**config.mk**
```make
export PLATFORM = asap7
export DESIGN_NAME = menu_configurador
export DESIGN_NICKNAME = d
export VERILOG_FILES = /design/src/rtl/menu_pkg.sv /design/src/rtl/detector_borda.sv /design/src/rtl/menu_configurador.sv
export SDC_FILE = /design/constraint.sdc
export NUM_CORES = 1
export LEC_CHECK = 0
export ABC_AREA = 1
export BUFFER_PORTS_ARGS = -buffer_cell BUFx2_ASAP7_75t_R
export CORE_ASPECT_RATIO = 1.2
export CORE_MARGIN = 1.5
export CORE_UTILIZATION = 58
export CORNER = BC
export CTS_BUF_LIST = BUFx8_ASAP7_75t_R
export DETAILED_ROUTE_END_ITERATION = 8
export GPL_TIMING_DRIVEN = 0
export HOLD_SLACK_MARGIN = 12.0
export PLACE_DENSITY = 0.92
export SETUP_SLACK_MARGIN = 40.0
export SYNTH_ARGS = -nofsm -noshare
export SYNTH_HDL_FRONTEND = slang
export SYNTH_HIERARCHICAL = 1
export SYNTH_MINIMUM_KEEP_SIZE = 0
export SYNTH_SLANG_ARGS = --single-unit
```
**constraint.sdc**
```tcl
# times in ps, capacitances in fF
create_clock -name clock -period 240 [get_ports clock]
set_input_delay 72 -clock clock [delete_from_list [all_inputs] [get_ports clock]]
set_output_delay 72 -clock clock [all_outputs]
set_load 1 [all_outputs]
```
**src/rtl/menu_pkg.sv**
```systemverilog
// Shared types for the menu sequencer: screen states, menu_sel codes and cursor width.
package menu_pkg;

  localparam int CURSOR_W = 4;

  typedef enum logic [2:0] {
    IDLE     = 3'd0,
    M_MODO   = 3'd1,
    M_BPM    = 3'd2,
    M_TOM    = 3'd3,
    M_MUSICA = 3'd4,
    FIM      = 3'd5
  } estado_t;

  localparam logic [2:0] SEL_IDLE   = 3'd0;
  localparam logic [2:0] SEL_MODO   = 3'd1;
  localparam logic [2:0] SEL_BPM    = 3'd2;
  localparam logic [2:0] SEL_TOM    = 3'd3;
  localparam logic [2:0] SEL_MUSICA = 3'd4;
  localparam logic [2:0] SEL_FIM    = 3'd5;

  // Screen code shown to the display/Arduino link for a given state.
  function automatic logic [2:0] sel_of(input estado_t st);
    logic [2:0] sel;
    case (st)
      IDLE:     sel = SEL_IDLE;
      M_MODO:   sel = SEL_MODO;
      M_BPM:    sel = SEL_BPM;
      M_TOM:    sel = SEL_TOM;
      M_MUSICA: sel = SEL_MUSICA;
      FIM:      sel = SEL_FIM;
      default:  sel = SEL_IDLE;
    endcase
    return sel;
  endfunction

endpackage

```
**src/rtl/detector_borda.sv**
```systemverilog
// One-bit rising-edge detector: remembers last cycle's level and flags a 0->1 change.
module detector_borda (
  input  logic clock,
  input  logic reset,
  input  logic sinal,
  output logic borda
);

  logic sinal_q;
  logic sinal_d;

  // Previous level follows the input every cycle.
  always_comb begin
    sinal_d = sinal;
  end

  // Previous-level register, synchronous active-high reset.
  always_ff @(posedge clock) begin
    if (reset) begin
      sinal_q <= 1'b0;
    end else begin
      sinal_q <= sinal_d;
    end
  end

  assign borda = sinal & ~sinal_q;

endmodule

```
**src/rtl/menu_configurador.sv**
```systemverilog
// Menu sequencer: mode -> BPM -> tone -> song, one-hot commits, completion pulse.
// Optional inactivity abort is enabled with the MENU_TIMEOUT_EN macro.
module menu_configurador
  import menu_pkg::*;
#(
  parameter int CLOCK_FREQ = 50000000,
  parameter int MODO       = 6,
  parameter int BPM        = 2,
  parameter int TOM        = 4,
  parameter int MUSICA     = 16,
  parameter logic [MODO-1:0] SEM_MUSICA = 6'b100000,
  parameter int TIMEOUT_S  = 10
) (
  input  logic              clock,
  input  logic              reset,
  input  logic              inicia_menu,
  input  logic              right_arrow_pressed,
  input  logic              left_arrow_pressed,
  input  logic              enter_pressed,
  output logic [2:0]        menu_sel,
  output logic [CURSOR_W-1:0] cursor,
  output logic [MODO-1:0]   modos_reg,
  output logic [BPM-1:0]    bpm_reg,
  output logic [TOM-1:0]    tom_reg,
  output logic [MUSICA-1:0] musica_reg,
  output logic              mostra_menu,
  output logic              config_pronta,
  output logic              cancelado
);

  localparam logic [CURSOR_W-1:0] LAST_MODO   = CURSOR_W'(MODO - 1);
  localparam logic [CURSOR_W-1:0] LAST_BPM    = CURSOR_W'(BPM - 1);
  localparam logic [CURSOR_W-1:0] LAST_TOM    = CURSOR_W'(TOM - 1);
  localparam logic [CURSOR_W-1:0] LAST_MUSICA = CURSOR_W'(MUSICA - 1);
  localparam int TIMEOUT_CYC = CLOCK_FREQ * TIMEOUT_S;

  estado_t state_q, state_d;
  logic [CURSOR_W-1:0] cursor_q, cursor_d;
  logic [MODO-1:0]   modos_q, modos_d;
  logic [BPM-1:0]    bpm_q, bpm_d;
  logic [TOM-1:0]    tom_q, tom_d;
  logic [MUSICA-1:0] musica_q, musica_d;
  logic cancelado_q, cancelado_d;
  logic [CURSOR_W-1:0] last_s;
  logic right_s, left_s, enter_s;
  logic menu_ativo_s, timeout_s;

  detector_borda u_borda_right (.clock(clock), .reset(reset), .sinal(right_arrow_pressed), .borda(right_s));
  detector_borda u_borda_left  (.clock(clock), .reset(reset), .sinal(left_arrow_pressed),  .borda(left_s));
  detector_borda u_borda_enter (.clock(clock), .reset(reset), .sinal(enter_pressed),       .borda(enter_s));

  assign menu_ativo_s = (state_q == M_MODO) || (state_q == M_BPM) ||
                        (state_q == M_TOM)  || (state_q == M_MUSICA);

`ifdef MENU_TIMEOUT_EN
  localparam int TMR_W = (TIMEOUT_CYC > 1) ? $clog2(TIMEOUT_CYC) : 1;
  localparam logic [TMR_W-1:0] TMR_LAST = TMR_W'(TIMEOUT_CYC - 1);

  logic [TMR_W-1:0] tmr_q, tmr_d;
  logic atividade_s;

  // Any key edge or restart counts as activity; enter also implies a state change.
  always_comb begin
    atividade_s = right_s | left_s | enter_s | inicia_menu;
    timeout_s   = menu_ativo_s && (tmr_q == TMR_LAST) && !atividade_s;
    if (!menu_ativo_s || atividade_s || timeout_s) begin
      tmr_d = {TMR_W{1'b0}};
    end else begin
      tmr_d = tmr_q + {{(TMR_W-1){1'b0}}, 1'b1};
    end
  end

  // Inactivity counter register.
  always_ff @(posedge clock) begin
    if (reset) begin
      tmr_q <= {TMR_W{1'b0}};
    end else begin
      tmr_q <= tmr_d;
    end
  end
`else
  logic [31:0] unused_timeout_cfg;
  assign unused_timeout_cfg = 32'(TIMEOUT_CYC);
  assign timeout_s = 1'b0;
`endif

  // Size of the menu currently on screen, as its highest cursor index.
  always_comb begin
    case (state_q)
      M_MODO:   last_s = LAST_MODO;
      M_BPM:    last_s = LAST_BPM;
      M_TOM:    last_s = LAST_TOM;
      M_MUSICA: last_s = LAST_MUSICA;
      default:  last_s = {CURSOR_W{1'b0}};
    endcase
  end

  // Next-state, cursor movement and one-hot commit.
  always_comb begin
    state_d     = state_q;
    cursor_d    = cursor_q;
    modos_d     = modos_q;
    bpm_d       = bpm_q;
    tom_d       = tom_q;
    musica_d    = musica_q;
    cancelado_d = 1'b0;
    case (state_q)
      IDLE: begin
        if (inicia_menu) begin
          state_d  = M_MODO;
          cursor_d = {CURSOR_W{1'b0}};
        end else begin
          state_d = IDLE;
        end
      end
      M_MODO, M_BPM, M_TOM, M_MUSICA: begin
        if (timeout_s) begin
          state_d     = IDLE;
          cursor_d    = {CURSOR_W{1'b0}};
          cancelado_d = 1'b1;
        end else if (inicia_menu) begin
          state_d  = M_MODO;
          cursor_d = {CURSOR_W{1'b0}};
        end else if (enter_s) begin
          cursor_d = {CURSOR_W{1'b0}};
          case (state_q)
            M_MODO: begin
              modos_d = MODO'(1) << cursor_q;
              state_d = M_BPM;
            end
            M_BPM: begin
              bpm_d   = BPM'(1) << cursor_q;
              state_d = M_TOM;
            end
            M_TOM: begin
              tom_d = TOM'(1) << cursor_q;
              // The mode was committed earlier in this pass; songless modes finish here.
              if ((modos_q & SEM_MUSICA) != {MODO{1'b0}}) begin
                state_d = FIM;
              end else begin
                state_d = M_MUSICA;
              end
            end
            M_MUSICA: begin
              musica_d = MUSICA'(1) << cursor_q;
              state_d  = FIM;
            end
            default: state_d = IDLE;
          endcase
        end else if (right_s && !left_s) begin
          cursor_d = (cursor_q == last_s) ? {CURSOR_W{1'b0}} : cursor_q + {{(CURSOR_W-1){1'b0}}, 1'b1};
        end else if (left_s && !right_s) begin
          cursor_d = (cursor_q == {CURSOR_W{1'b0}}) ? last_s : cursor_q - {{(CURSOR_W-1){1'b0}}, 1'b1};
        end else begin
          cursor_d = cursor_q;
        end
      end
      FIM:     state_d = IDLE;
      default: state_d = IDLE;
    endcase
  end

  // State, cursor and configuration registers; committed choices reset to index 0.
  always_ff @(posedge clock) begin
    if (reset) begin
      state_q     <= IDLE;
      cursor_q    <= {CURSOR_W{1'b0}};
      modos_q     <= MODO'(1);
      bpm_q       <= BPM'(1);
      tom_q       <= TOM'(1);
      musica_q    <= MUSICA'(1);
      cancelado_q <= 1'b0;
    end else begin
      state_q     <= state_d;
      cursor_q    <= cursor_d;
      modos_q     <= modos_d;
      bpm_q       <= bpm_d;
      tom_q       <= tom_d;
      musica_q    <= musica_d;
      cancelado_q <= cancelado_d;
    end
  end

  assign menu_sel      = sel_of(state_q);
  assign cursor        = cursor_q;
  assign modos_reg     = modos_q;
  assign bpm_reg       = bpm_q;
  assign tom_reg       = tom_q;
  assign musica_reg    = musica_q;
  assign mostra_menu   = menu_ativo_s;
  assign config_pronta = (state_q == FIM);
  assign cancelado     = cancelado_q;

endmodule

```
# Word-level counts from Yosys, hierarchy flattened
# Index checks and enable logic that the tools add are counted.
# op_classes
addsub	2
eq_ne	9
shift	4
muxes	16
n_bitwise	7
reduce_logical	16
# ops
cell	n
two-way mux 4 bit	7
one-hot mux 4 bit (4 select lines)	1
AND reduction 4 bit	4
left shift 1 x 4 -> 16 bit, first input constant	1
one-hot mux 3 bit (5 select lines)	1
one-hot mux 3 bit (4 select lines)	1
one-hot mux 4 bit (2 select lines)	1
== test 3 x 2 -> 1 bit, second input constant	2
== test 3 bit, second input constant	2
two-way mux 3 bit	2
one-hot mux 3 bit (2 select lines)	1
left shift 1 x 4 -> 6 bit, first input constant	1
!= test 5 bit, second input constant	1
adder 4 x 1 -> 4 bit, second input constant	1
== test 4 bit	1
logical NOT 4 bit	1
NOT 1 bit	4
OR reduction 4 bit	1
left shift 1 x 4 -> 2 bit, first input constant	1
left shift 1 x 4 -> 4 bit, first input constant	1
subtractor 4 x 1 -> 4 bit, second input constant	1
bitwise AND 1 bit	3
== test 3 x 1 -> 1 bit, second input constant	1
logical NOT 3 bit	1
other kinds (8)	13
# totals
reg_bits	38
inputBits	6
output_inout_bits	38
wordCells	63

# Depth between registers and ports, before layout
# Gate-level depths: netlist of run 1.
# logic_depth
ltp_word	9
mapped_depth	10
depth_no_buf	9

# Cells and area by module
# Netlist of run 1, hierarchy kept.
# by_module_without_submodules
mod	n_inst	cells_per_inst	area_per_inst_um2	seq_area_each_um2
menu_configurador	1	246	29.262	10.206
detector_borda	3	4	0.642	0.292

# Worst setup path after synthesis of run 1
# No wires, ideal clock.
# synth_path
path_type	input to register
start	input port enter_pressed
end	register musica_q[5] (netlist: musica_reg[5])
setup_ps	15.0
t_arrival_ps	181.6
required_time_ps	225.0
slack_ps	43.4
cell_stages	6
path_buffers	1
cell_sequence	AND2x4 -> AND2x2 -> NAND2x1 -> BUFx3 -> OA21x2 -> OA21x2
# synth_between
elab_chain_cells	2
# synth_lines
item	line	rtl
start, declared	menu_configurador.sv:19	input logic enter_pressed,
bitwise AND 1 bit	detector_borda.sv:26	assign borda = sinal & ~sinal_q;
AND reduction 4 bit (no line)	-	
end signal, assigned	menu_configurador.sv:179	musica_q <= musica_d;
end, declared	menu_configurador.sv:42	logic [MUSICA-1:0] musica_q, musica_d;
# No other way between the ends.
# A chain may end at the register's enable or synchronous reset.

# Worst setup path in the final report of run 1
# layout_path
start	register state_q[1]
end	output port menu_sel[0]
# layout_between
elab_chain_cells	2
word_cells_on_any_way	6
cone_classes	eq/ne: 5; mux: 1
# layout_lines
item	line	rtl
start, declared	menu_configurador.sv:37	estado_t state_q, state_d;
start signal, assigned	menu_configurador.sv:174	state_q <= state_d;
== test 3 bit, or another cell as far along	menu_pkg.sv:25	case (st)
one-hot mux 3 bit (5 select lines) (*)	menu_pkg.sv:25	
end, declared	menu_configurador.sv:20	output logic [2:0] menu_sel,
# Mark *: on every way between the ends. The rest lies on a longest branch, timed or not.

==> flow_metrics.env, run 1 <==
export IMPL_simple_gate_portion_of_the_synthesized_area_pct=18.6
export IMPL_avgRoutedWirePerCell_um=1.71
export IMPL_timing_critical_path_arrival_ps=156
export IMPL_synth_compound_gate_area_share_pct=30.2
export IMPL_detail_route_drc_violations=0
export IMPL_synth_seq_cells=38
export IMPL_layout_filler_cells=269
export IMPL_finalClockSkew_ps=2.00
export IMPL_post_synth_xor_area_fraction_pct=2.57
export IMPL_grt_pass1_vias=2276
export IMPL_worstHoldStart="tom_reg[1]"
export IMPL_power_share_sequential_pct=41.1
export IMPL_synth_yosys_seq_area_share_pct=35.5
export IMPL_row_count=29
export IMPL_die_height_um=11.0
export IMPL_design_die_area_um2=107
export IMPL_area_growth_syn_to_layout_pct=23.4
export IMPL_tightest_slew_ps=43.5
export IMPL_core_area_um2=52.0
export IMPL_final_period_utilization_pct=94.9
export IMPL_groute_usage_overall_pct=7.47
export IMPL_firstDrtPassIters=4
export IMPL_maxSlewViolCount=0
export IMPL_cp_start_kind="flop"
export IMPL_grt_max_degree=12
export IMPL_powerDensity_nw_per_um2=16300
export IMPL_power_leakage_nw=27.0
export IMPL_hp_class="flop to flop"
export IMPL_hold_worst_slack_ps=36.2
export IMPL_cell_internal_pwr_mw=0.446
export IMPL_timing_setup_critical_path_class="flop to primary output"
export IMPL_num_io_pins=44
export IMPL_h_tree_depth=2
export IMPL_total_clock_buffers_created_by_cts=5
export IMPL_total_number_of_yosys_warnings=35
export IMPL_ys_dominant_reg_cell="DFFHQNx1_ASAP7_75t_R"
export IMPL_rsz0062_at_grt="yes"
export IMPL_worst_setup_hold_path_clk_slew_ps=12
export IMPL_path_cells="BUFx12 > BUFx3 > OA21x2 > BUFx2"
export IMPL_fmax_mhz=4390
export IMPL_netlist_cell_type_count=32
export IMPL_fin_total_pwr_mw=0.629
export IMPL_setup_slack_ps=12.2
export IMPL_clkSinkCount=38
export IMPL_final_layout_size_suffix_gt1_share_pct=43.4
export IMPL_path_max_fanout=8
export IMPL_power_share_clock_pct=31.7
export IMPL_synth_async_reset_ratio_pct=0
export IMPL_worst_path_max_delay_cell="DFFHQNx1_ASAP7_75t_R"
export IMPL_critical_path_top_delay_family="buffers and inverters"
export IMPL_footprint_of_the_flip_flops_and_latches_um2=11.1
export IMPL_clk_latency_ps=36
export IMPL_place_hpwl_um=468
export IMPL_grt_ovfl_total=0
export IMPL_final_common_cell="BUFx2_ASAP7_75t_R"
export IMPL_insertedDiodeCount=0
export IMPL_syn_area_um2=31.2
export IMPL_place_inst=358
export IMPL_tritoncts_clock_tree="built"
export IMPL_finalWeightedCongestion=0.521
export IMPL_cp_data_required_time_ps=168
export IMPL_postSynthNetCount=264
export IMPL_multi_input_comb_area_um2=16.1
export IMPL_largest_reg_flops=16
export IMPL_via_count=2333
export IMPL_layout_nets=326
export IMPL_cp_buffers_inverters=3
export IMPL_sum_of_routed_wire_length_over_all_layers_um=647
export IMPL_final_core_utilization_pct=74.0
export IMPL_outcome="finished, final reports clean"
export IMPL_power_combinational_fraction_pct=27.2
export IMPL_floorplan_initialDensity_pct=60.0
export IMPL_switchingPower_mw=0.183
export IMPL_die_width_um=9.69
export IMPL_peakVddDrop_mv=4.30
export IMPL_final_cell_mix="46 x BUFx2_ASAP7_75t_R, 41 x INVx1_ASAP7_75t_R, 37 x DFFHQNx1_ASAP7_75t_R, 29 x AO21x1_ASAP7_75t_R, 25 x AOI21x1_ASAP7_75t_R"
export IMPL_max_slew_margin_pct=86.4
export IMPL_place_port_buffers=42
export IMPL_hold_viol=0
export IMPL_max_stage_delay_ps=43
export IMPL_critical_path_reg2reg_startpoint="state_q[1]"
export IMPL_syn_mean_instance_area_um2=0.121
export IMPL_setup_viol=0
export IMPL_final_instance_area_um2=38.5
export IMPL_clk_root_buffer_cell="BUFx8_ASAP7_75t_R"
export IMPL_dpl_worst_slack_ps=14.6
export IMPL_global_route_wire_length_before_repair_mm=1.06
export IMPL_route_antenna_remaining_nets=0
export IMPL_setup_worst_path_start="state_q[1]"
export IMPL_ctsLongestPathBuffers=2
export IMPL_power_share_switching_pct=29.0
export IMPL_vias_per_cell=6.17
export IMPL_synthesis_instances=258
export IMPL_period_minus_slack_ps=228
export IMPL_dominant_combinational_cell_family_by_area_after_synthesis="compound AO/OA/AOI/OAI gates"
export IMPL_cap_violations=0
export IMPL_final_setup_tns_ps=0
export IMPL_dpl_cell_area_um2=35.9
export IMPL_worst_setup_path_end_kind="primary output"
export IMPL_synth_adder_area_share_pct=0
export IMPL_final_standard_cell_count_with_taps_included_and_fillers_excluded=378
export IMPL_drt_iter0_markers=35
worst register-to-register path: cells and delay by family (launching register included):
family                 cells  stage delay [ps]
and+or+nand+nor            2               41
DFF                        1               43
buffers and inverters      4               79
AOI/OAI and AO/OA          2               35
layer usage:
metal,share of wire [%],wire (µm),up-vias,global-route usage (%)
M1,-,-,945,-
M2,35,226,1237,14.4
M3,55,354,125,17.4
M4,7.9,51,26,2.39
M5,2.0,13,0,1.62
M6,0,0,0,0
M7,0,0,-,0
what timing repair did:
action / CTS / global route
resized for setup: 9 / 4
setup buffers: 11 / 2
hold endpoints to repair: 0 / 0
pin swaps: 2 / 2
hold buffers: 0 / 0
setup endpoints to repair: 7 / 24
power groups by stage:
stage / Clock (mW) / Combinational, mW / Sequential (mW)
floorplan: 0 / 0.126 / 0.266
global placement: 0 / 0.149 / 0.266
detailed placement: 0 / 0.151 / 0.266
CTS: 0.199 / 0.165 / 0.258
global route: 0.206 / 0.177 / 0.259
finish: 0.199 / 0.171 / 0.258
final timing paths:
kind | endpoint | slack, ps | cells after the start
max | menu_sel[0] | 12 | 4
min | tom_reg[1] | 36 | 1
max reg2reg | musica_reg[5] | 36 | 8
min reg2reg | tom_reg[1] | 36 | 1
logic make-up after synthesis:
kind of cell,after synthesis
AO/OA/AOI/OAI,90
XOR/XNOR,5
buffers and inverters,67
flip-flops,38
other,1
AND/OR/NAND/NOR,57
Yosys cell counts (all sizes together) (6+ instances only):
cell type,number,share of area [%]
INV,54,8.4
DFFHQN,38,36
AO21,29,8.1
AOI21,25,9.4
OA21,20,6.5
NAND2,18,5.2
NOR2,16,5.2
BUF,13,4.6
AND2,9,3.1
AND3,8,2.2
OA211,7,2.6
OAI21,6,2.2
final cells by class:
cell class,instances,share of cell area [%]
inverter,54,6.90
multi-input combinational,152,41.9
sequential,38,28.8
tap,58,4.40
timing repair buffer,55,11.0
buffer,13,3.98
clock inverter,1,0.189
tie,1,0.114
clock buffer,6,2.73
(Power assumes the default switching activity.)
==> inputs of run 2 (changes only) <==
Settings changed: CORE_UTILIZATION 58 to 56, CTS_BUF_LIST BUFx8_ASAP7_75t_R to default, PLACE_DENSITY 0.92 to 0.89, SKIP_LAST_GASP from default to 1.
==> flow_metrics.env, run 2 (synthesis gave the netlist of run 1 again) <==
export IMPL_outcome="finished, final reports clean"
export IMPL_final_core_utilization_pct=72.2
export IMPL_cp_data_required_time_ps=168
export IMPL_floorplan_initialDensity_pct=59.0
export IMPL_power_leakage_nw=27.0
export IMPL_largest_reg_flops=16
export IMPL_hp_class="flop to flop"
export IMPL_route_antenna_remaining_nets=0
export IMPL_grt_ovfl_total=0
export IMPL_via_count=2263
export IMPL_dpl_worst_slack_ps=15.4
export IMPL_powerDensity_nw_per_um2=14200
export IMPL_total_clock_buffers_created_by_cts=5
export IMPL_max_slew_margin_pct=86.2
export IMPL_tightest_slew_ps=44.1
export IMPL_drt_iter0_markers=34
export IMPL_firstDrtPassIters=2
export IMPL_die_width_um=9.81
export IMPL_final_layout_size_suffix_gt1_share_pct=43.4
export IMPL_path_max_fanout=5
export IMPL_ctsLongestPathBuffers=2
export IMPL_num_io_pins=44
export IMPL_die_height_um=11.2
export IMPL_place_inst=358
export IMPL_tritoncts_clock_tree="built"
export IMPL_design_die_area_um2=110
export IMPL_place_port_buffers=42
export IMPL_avgRoutedWirePerCell_um=1.55
export IMPL_finalWeightedCongestion=0.494
export IMPL_worst_path_max_delay_cell="DFFHQNx1_ASAP7_75t_R"
export IMPL_final_instance_area_um2=38.2
export IMPL_maxSlewViolCount=0
export IMPL_final_standard_cell_count_with_taps_included_and_fillers_excluded=378
export IMPL_vias_per_cell=5.99
export IMPL_clk_root_buffer_cell="BUFx2_ASAP7_75t_R"
export IMPL_rsz0062_at_grt="yes"
export IMPL_fmax_mhz=4220
export IMPL_h_tree_depth=2
export IMPL_final_cell_mix="48 x BUFx2_ASAP7_75t_R, 41 x INVx1_ASAP7_75t_R, 37 x DFFHQNx1_ASAP7_75t_R, 29 x AO21x1_ASAP7_75t_R, 25 x AOI21x1_ASAP7_75t_R"
export IMPL_critical_path_top_delay_family="flip-flops"
export IMPL_row_count=29
export IMPL_path_cells="INVx1 > OAI21x1 > NAND2x2 > NAND2x1 > BUFx2"
export IMPL_dpl_cell_area_um2=35.9
export IMPL_final_period_utilization_pct=98.7
export IMPL_hold_viol=0
export IMPL_setup_slack_ps=3.17
export IMPL_cap_violations=0
export IMPL_setup_viol=0
export IMPL_core_area_um2=52.9
export IMPL_postCtsHoldBufs=0
export IMPL_timing_setup_critical_path_class="flop to primary output"
export IMPL_timing_critical_path_arrival_ps=165
export IMPL_area_growth_syn_to_layout_pct=22.4
export IMPL_final_setup_tns_ps=0
export IMPL_place_hpwl_um=456
export IMPL_sum_of_routed_wire_length_over_all_layers_um=587
export IMPL_routedLengthm2_um=221
export IMPL_clk_latency_ps=39
export IMPL_finalClockSkew_ps=3.09
export IMPL_detail_route_drc_violations=0
export IMPL_clkSinkCount=38
export IMPL_worst_setup_hold_path_clk_slew_ps=26
export IMPL_groute_usage_overall_pct=6.66
export IMPL_cp_buffers_inverters=2
export IMPL_m4WireLength_um=49
export IMPL_wl_m3_um=289
export IMPL_max_stage_delay_ps=46
export IMPL_hold_worst_slack_ps=36.7
export IMPL_global_route_wire_length_before_repair_um=959
export IMPL_peakVddDrop_mv=2.92
export IMPL_fin_total_pwr_mw=0.540
export IMPL_insertedDiodeCount=0
export IMPL_final_common_cell="BUFx2_ASAP7_75t_R"
export IMPL_layout_nets=326
export IMPL_grt_max_degree=12
export IMPL_grt_pass1_vias=2082
export IMPL_cp_start_kind="flop"
export IMPL_worst_setup_path_end_kind="primary output"
export IMPL_period_minus_slack_ps=237
-- run 2: power by group --
group	internal (mW)	switching, mW
sequential	0.251	0.00454
clock	0.0405	0.0797
combinational	0.0738	0.0910
total	0.365	0.175
-- run 2: area by class of cell --
class | instances | area, µm²
Tap cell | 58 | 1.69
Inverter | 54 | 2.74
Multi-Input combinational cell | 152 | 16.2
Buffer | 13 | 1.57
Tie cell | 1 | 0.0437
Timing Repair Buffer | 55 | 4.27
Clock inverter | 1 | 0.0729
Clock buffer | 6 | 0.481
Fill cell | 296 | 14.7
Sequential cell | 38 | 11.1
-- run 2: final timing paths --
kind / start / cells past startpoint / endpoint / slack [ps]
min: modos_reg[2] / 1 / modos_reg[2] / 37
max reg2reg: state_q[1] / 8 / cursor[0] / 44
min reg2reg: modos_reg[2] / 1 / modos_reg[2] / 37
max: state_q[1] / 5 / mostra_menu / 3
-- run 2: timing repair --
action | 4_1_cts | 5_1_grt
setup buffers | 8 | 5
resized for setup | 15 | 8
pin swaps | 1 | 1
setup endpoints to repair | 10 | 24
-- run 2: layer usage --
metal / share of wire, % / global-route usage (%)
M7: 0 / 0
M6: 0 / 0
M5: 4.6 / 2.61
M4: 8.3 / 2.36
M3: 49 / 13.7
M2: 38 / 13.6
-- run 2: worst register-to-register path: cells and delay by family (launching register included) --
family          cells  stage delay (ps)
compound gates      5              100
flops               1               46
buf+inv             2               31
simple gates        1               11
==> inputs of run 3 (changes only) <==
Settings changed: CORE_UTILIZATION 56 to 50, PLACE_DENSITY 0.89 to 0.82.
==> flow_metrics.env, run 3 (synthesis gave the netlist of run 1 again) <==
export IMPL_outcome="finished, final reports clean"
export IMPL_grt_max_degree=12
export IMPL_total_clock_buffers_created_by_cts=5
export IMPL_clk_latency_ps=39
export IMPL_peakVddDrop_mv=3.46
export IMPL_hold_worst_slack_ps=36.8
export IMPL_rsz0062_at_grt="yes"
export IMPL_clkSinkCount=38
export IMPL_finalClockSkew_ps=3.70
export IMPL_worstHoldStart="tom_reg[1]"
export IMPL_area_growth_syn_to_layout_pct=27.0
export IMPL_tightest_slew_ps=43.9
export IMPL_die_width_um=10.2
export IMPL_clk_root_buffer_cell="BUFx2_ASAP7_75t_R"
export IMPL_detail_route_drc_violations=0
export IMPL_dpl_cell_area_um2=36.1
export IMPL_global_route_wire_length_before_repair_um=995
export IMPL_core_area_um2=60.1
export IMPL_setup_viol=0
export IMPL_drt_iter0_markers=56
export IMPL_hp_class="flop to flop"
export IMPL_path_max_fanout=4
export IMPL_floorplan_initialDensity_pct=51.9
export IMPL_h_tree_depth=2
export IMPL_ctsLongestPathBuffers=2
export IMPL_num_io_pins=44
export IMPL_largest_reg_flops=16
export IMPL_place_hpwl_um=468
export IMPL_place_port_buffers=42
export IMPL_final_period_utilization_pct=97.0
export IMPL_firstDrtPassIters=2
export IMPL_route_antenna_remaining_nets=0
export IMPL_cp_data_required_time_ps=168
export IMPL_fin_total_pwr_mw=0.598
export IMPL_dpl_worst_slack_ps=15.6
export IMPL_footprint_of_the_flip_flops_and_latches_um2=11.1
export IMPL_grt_pass1_vias=2262
export IMPL_via_count=2364
export IMPL_max_slew_margin_pct=86.3
export IMPL_setup_worst_path_start="state_q[1]"
export IMPL_sum_of_routed_wire_length_over_all_layers_um=621
export IMPL_groute_usage_overall_pct=6.40
export IMPL_insertedDiodeCount=0
export IMPL_tritoncts_clock_tree="built"
export IMPL_timing_setup_critical_path_class="flop to primary output"
export IMPL_final_layout_size_suffix_gt1_share_pct=46.2
export IMPL_powerDensity_nw_per_um2=15100
export IMPL_final_instance_area_um2=39.6
export IMPL_postCtsHoldBufs=0
export IMPL_worst_setup_path_end_kind="primary output"
export IMPL_final_cell_mix="50 x BUFx2_ASAP7_75t_R, 39 x INVx1_ASAP7_75t_R, 37 x DFFHQNx1_ASAP7_75t_R, 29 x BUFx3_ASAP7_75t_R, 29 x AO21x1_ASAP7_75t_R"
export IMPL_grt_ovfl_total=0
export IMPL_final_common_cell="BUFx2_ASAP7_75t_R"
export IMPL_fmax_mhz=4290
export IMPL_cp_start_kind="flop"
export IMPL_design_die_area_um2=119
export IMPL_multi_input_comb_area_um2=16.2
export IMPL_die_height_um=11.7
export IMPL_setup_slack_ps=7.08
export IMPL_power_leakage_nw=28.3
export IMPL_critical_path_reg2reg_startpoint="state_q[1]"
export IMPL_layout_nets=338
export IMPL_layout_filler_cells=341
export IMPL_finalWeightedCongestion=0.515
export IMPL_row_count=31
export IMPL_worst_setup_hold_path_clk_slew_ps=27
export IMPL_cap_violations=0
export IMPL_maxSlewViolCount=0
export IMPL_period_minus_slack_ps=233
export IMPL_avgRoutedWirePerCell_um=1.57
export IMPL_hold_viol=0
export IMPL_timing_critical_path_arrival_ps=161
export IMPL_vias_per_cell=5.98
[run 3: critical path, cell delays in order, from the launching register on]
cell,delay (ps)
DFFHQNx1_ASAP7_75t_R,47
BUFx12_ASAP7_75t_R,24
AOI21x1_ASAP7_75t_R,11
INVx3_ASAP7_75t_R,8
NAND2x2_ASAP7_75t_R,9
NAND2x1_ASAP7_75t_R,9
BUFx3_ASAP7_75t_R,14
[run 3: area by class of cell]
cell class,instances,area share (%)
buffer,13,3.90
clock buffer,8,1.99
inverter,54,6.89
multi-input combinational,152,40.9
sequential,38,28.0
tap,62,4.57
tie,1,0.110
timing repair buffer,67,13.6
[run 3: path summary, 6_finish.rpt]
kind                 end  slack, ps  depth (start not counted)
max          mostra_menu          7                          6
min           tom_reg[1]         37                          1
max reg2reg    cursor[2]         30                         12
min reg2reg   tom_reg[1]         37                          1
[run 3: metal layers]
layer / track usage (%) / routed length, µm / vias up
M3: 13.7 / 321 / 134
M5: 1.60 / 16 / 0
M7: 0 / 0 / -
M6: 0 / 0 / 0
M1: - / - / 969
M2: 13.2 / 223 / 1233
M4: 2.34 / 59 / 28
[run 3: where the power goes]
part / switching [mW] / internal [mW]
Clock: 0.0826 / 0.0717
Sequential: 0.00474 / 0.251
Combinational: 0.0959 / 0.0921
[run 3: metrics by stage]
step                utilization (%)  setup TNS, ps  std cells
finish                         65.9              0        395
global route                   65.9          -1.01        395
CTS                            64.0              0        386
detailed placement             60.0              0        362
global placement               60.0              0        362
floorplan                         -              0        258
[run 3: what timing repair did]
item                       CTS  global route
setup buffers               16             9
gates cloned                 0             0
setup endpoints to repair   10            28
pin swaps                    4             9
gates resized for setup     13             8
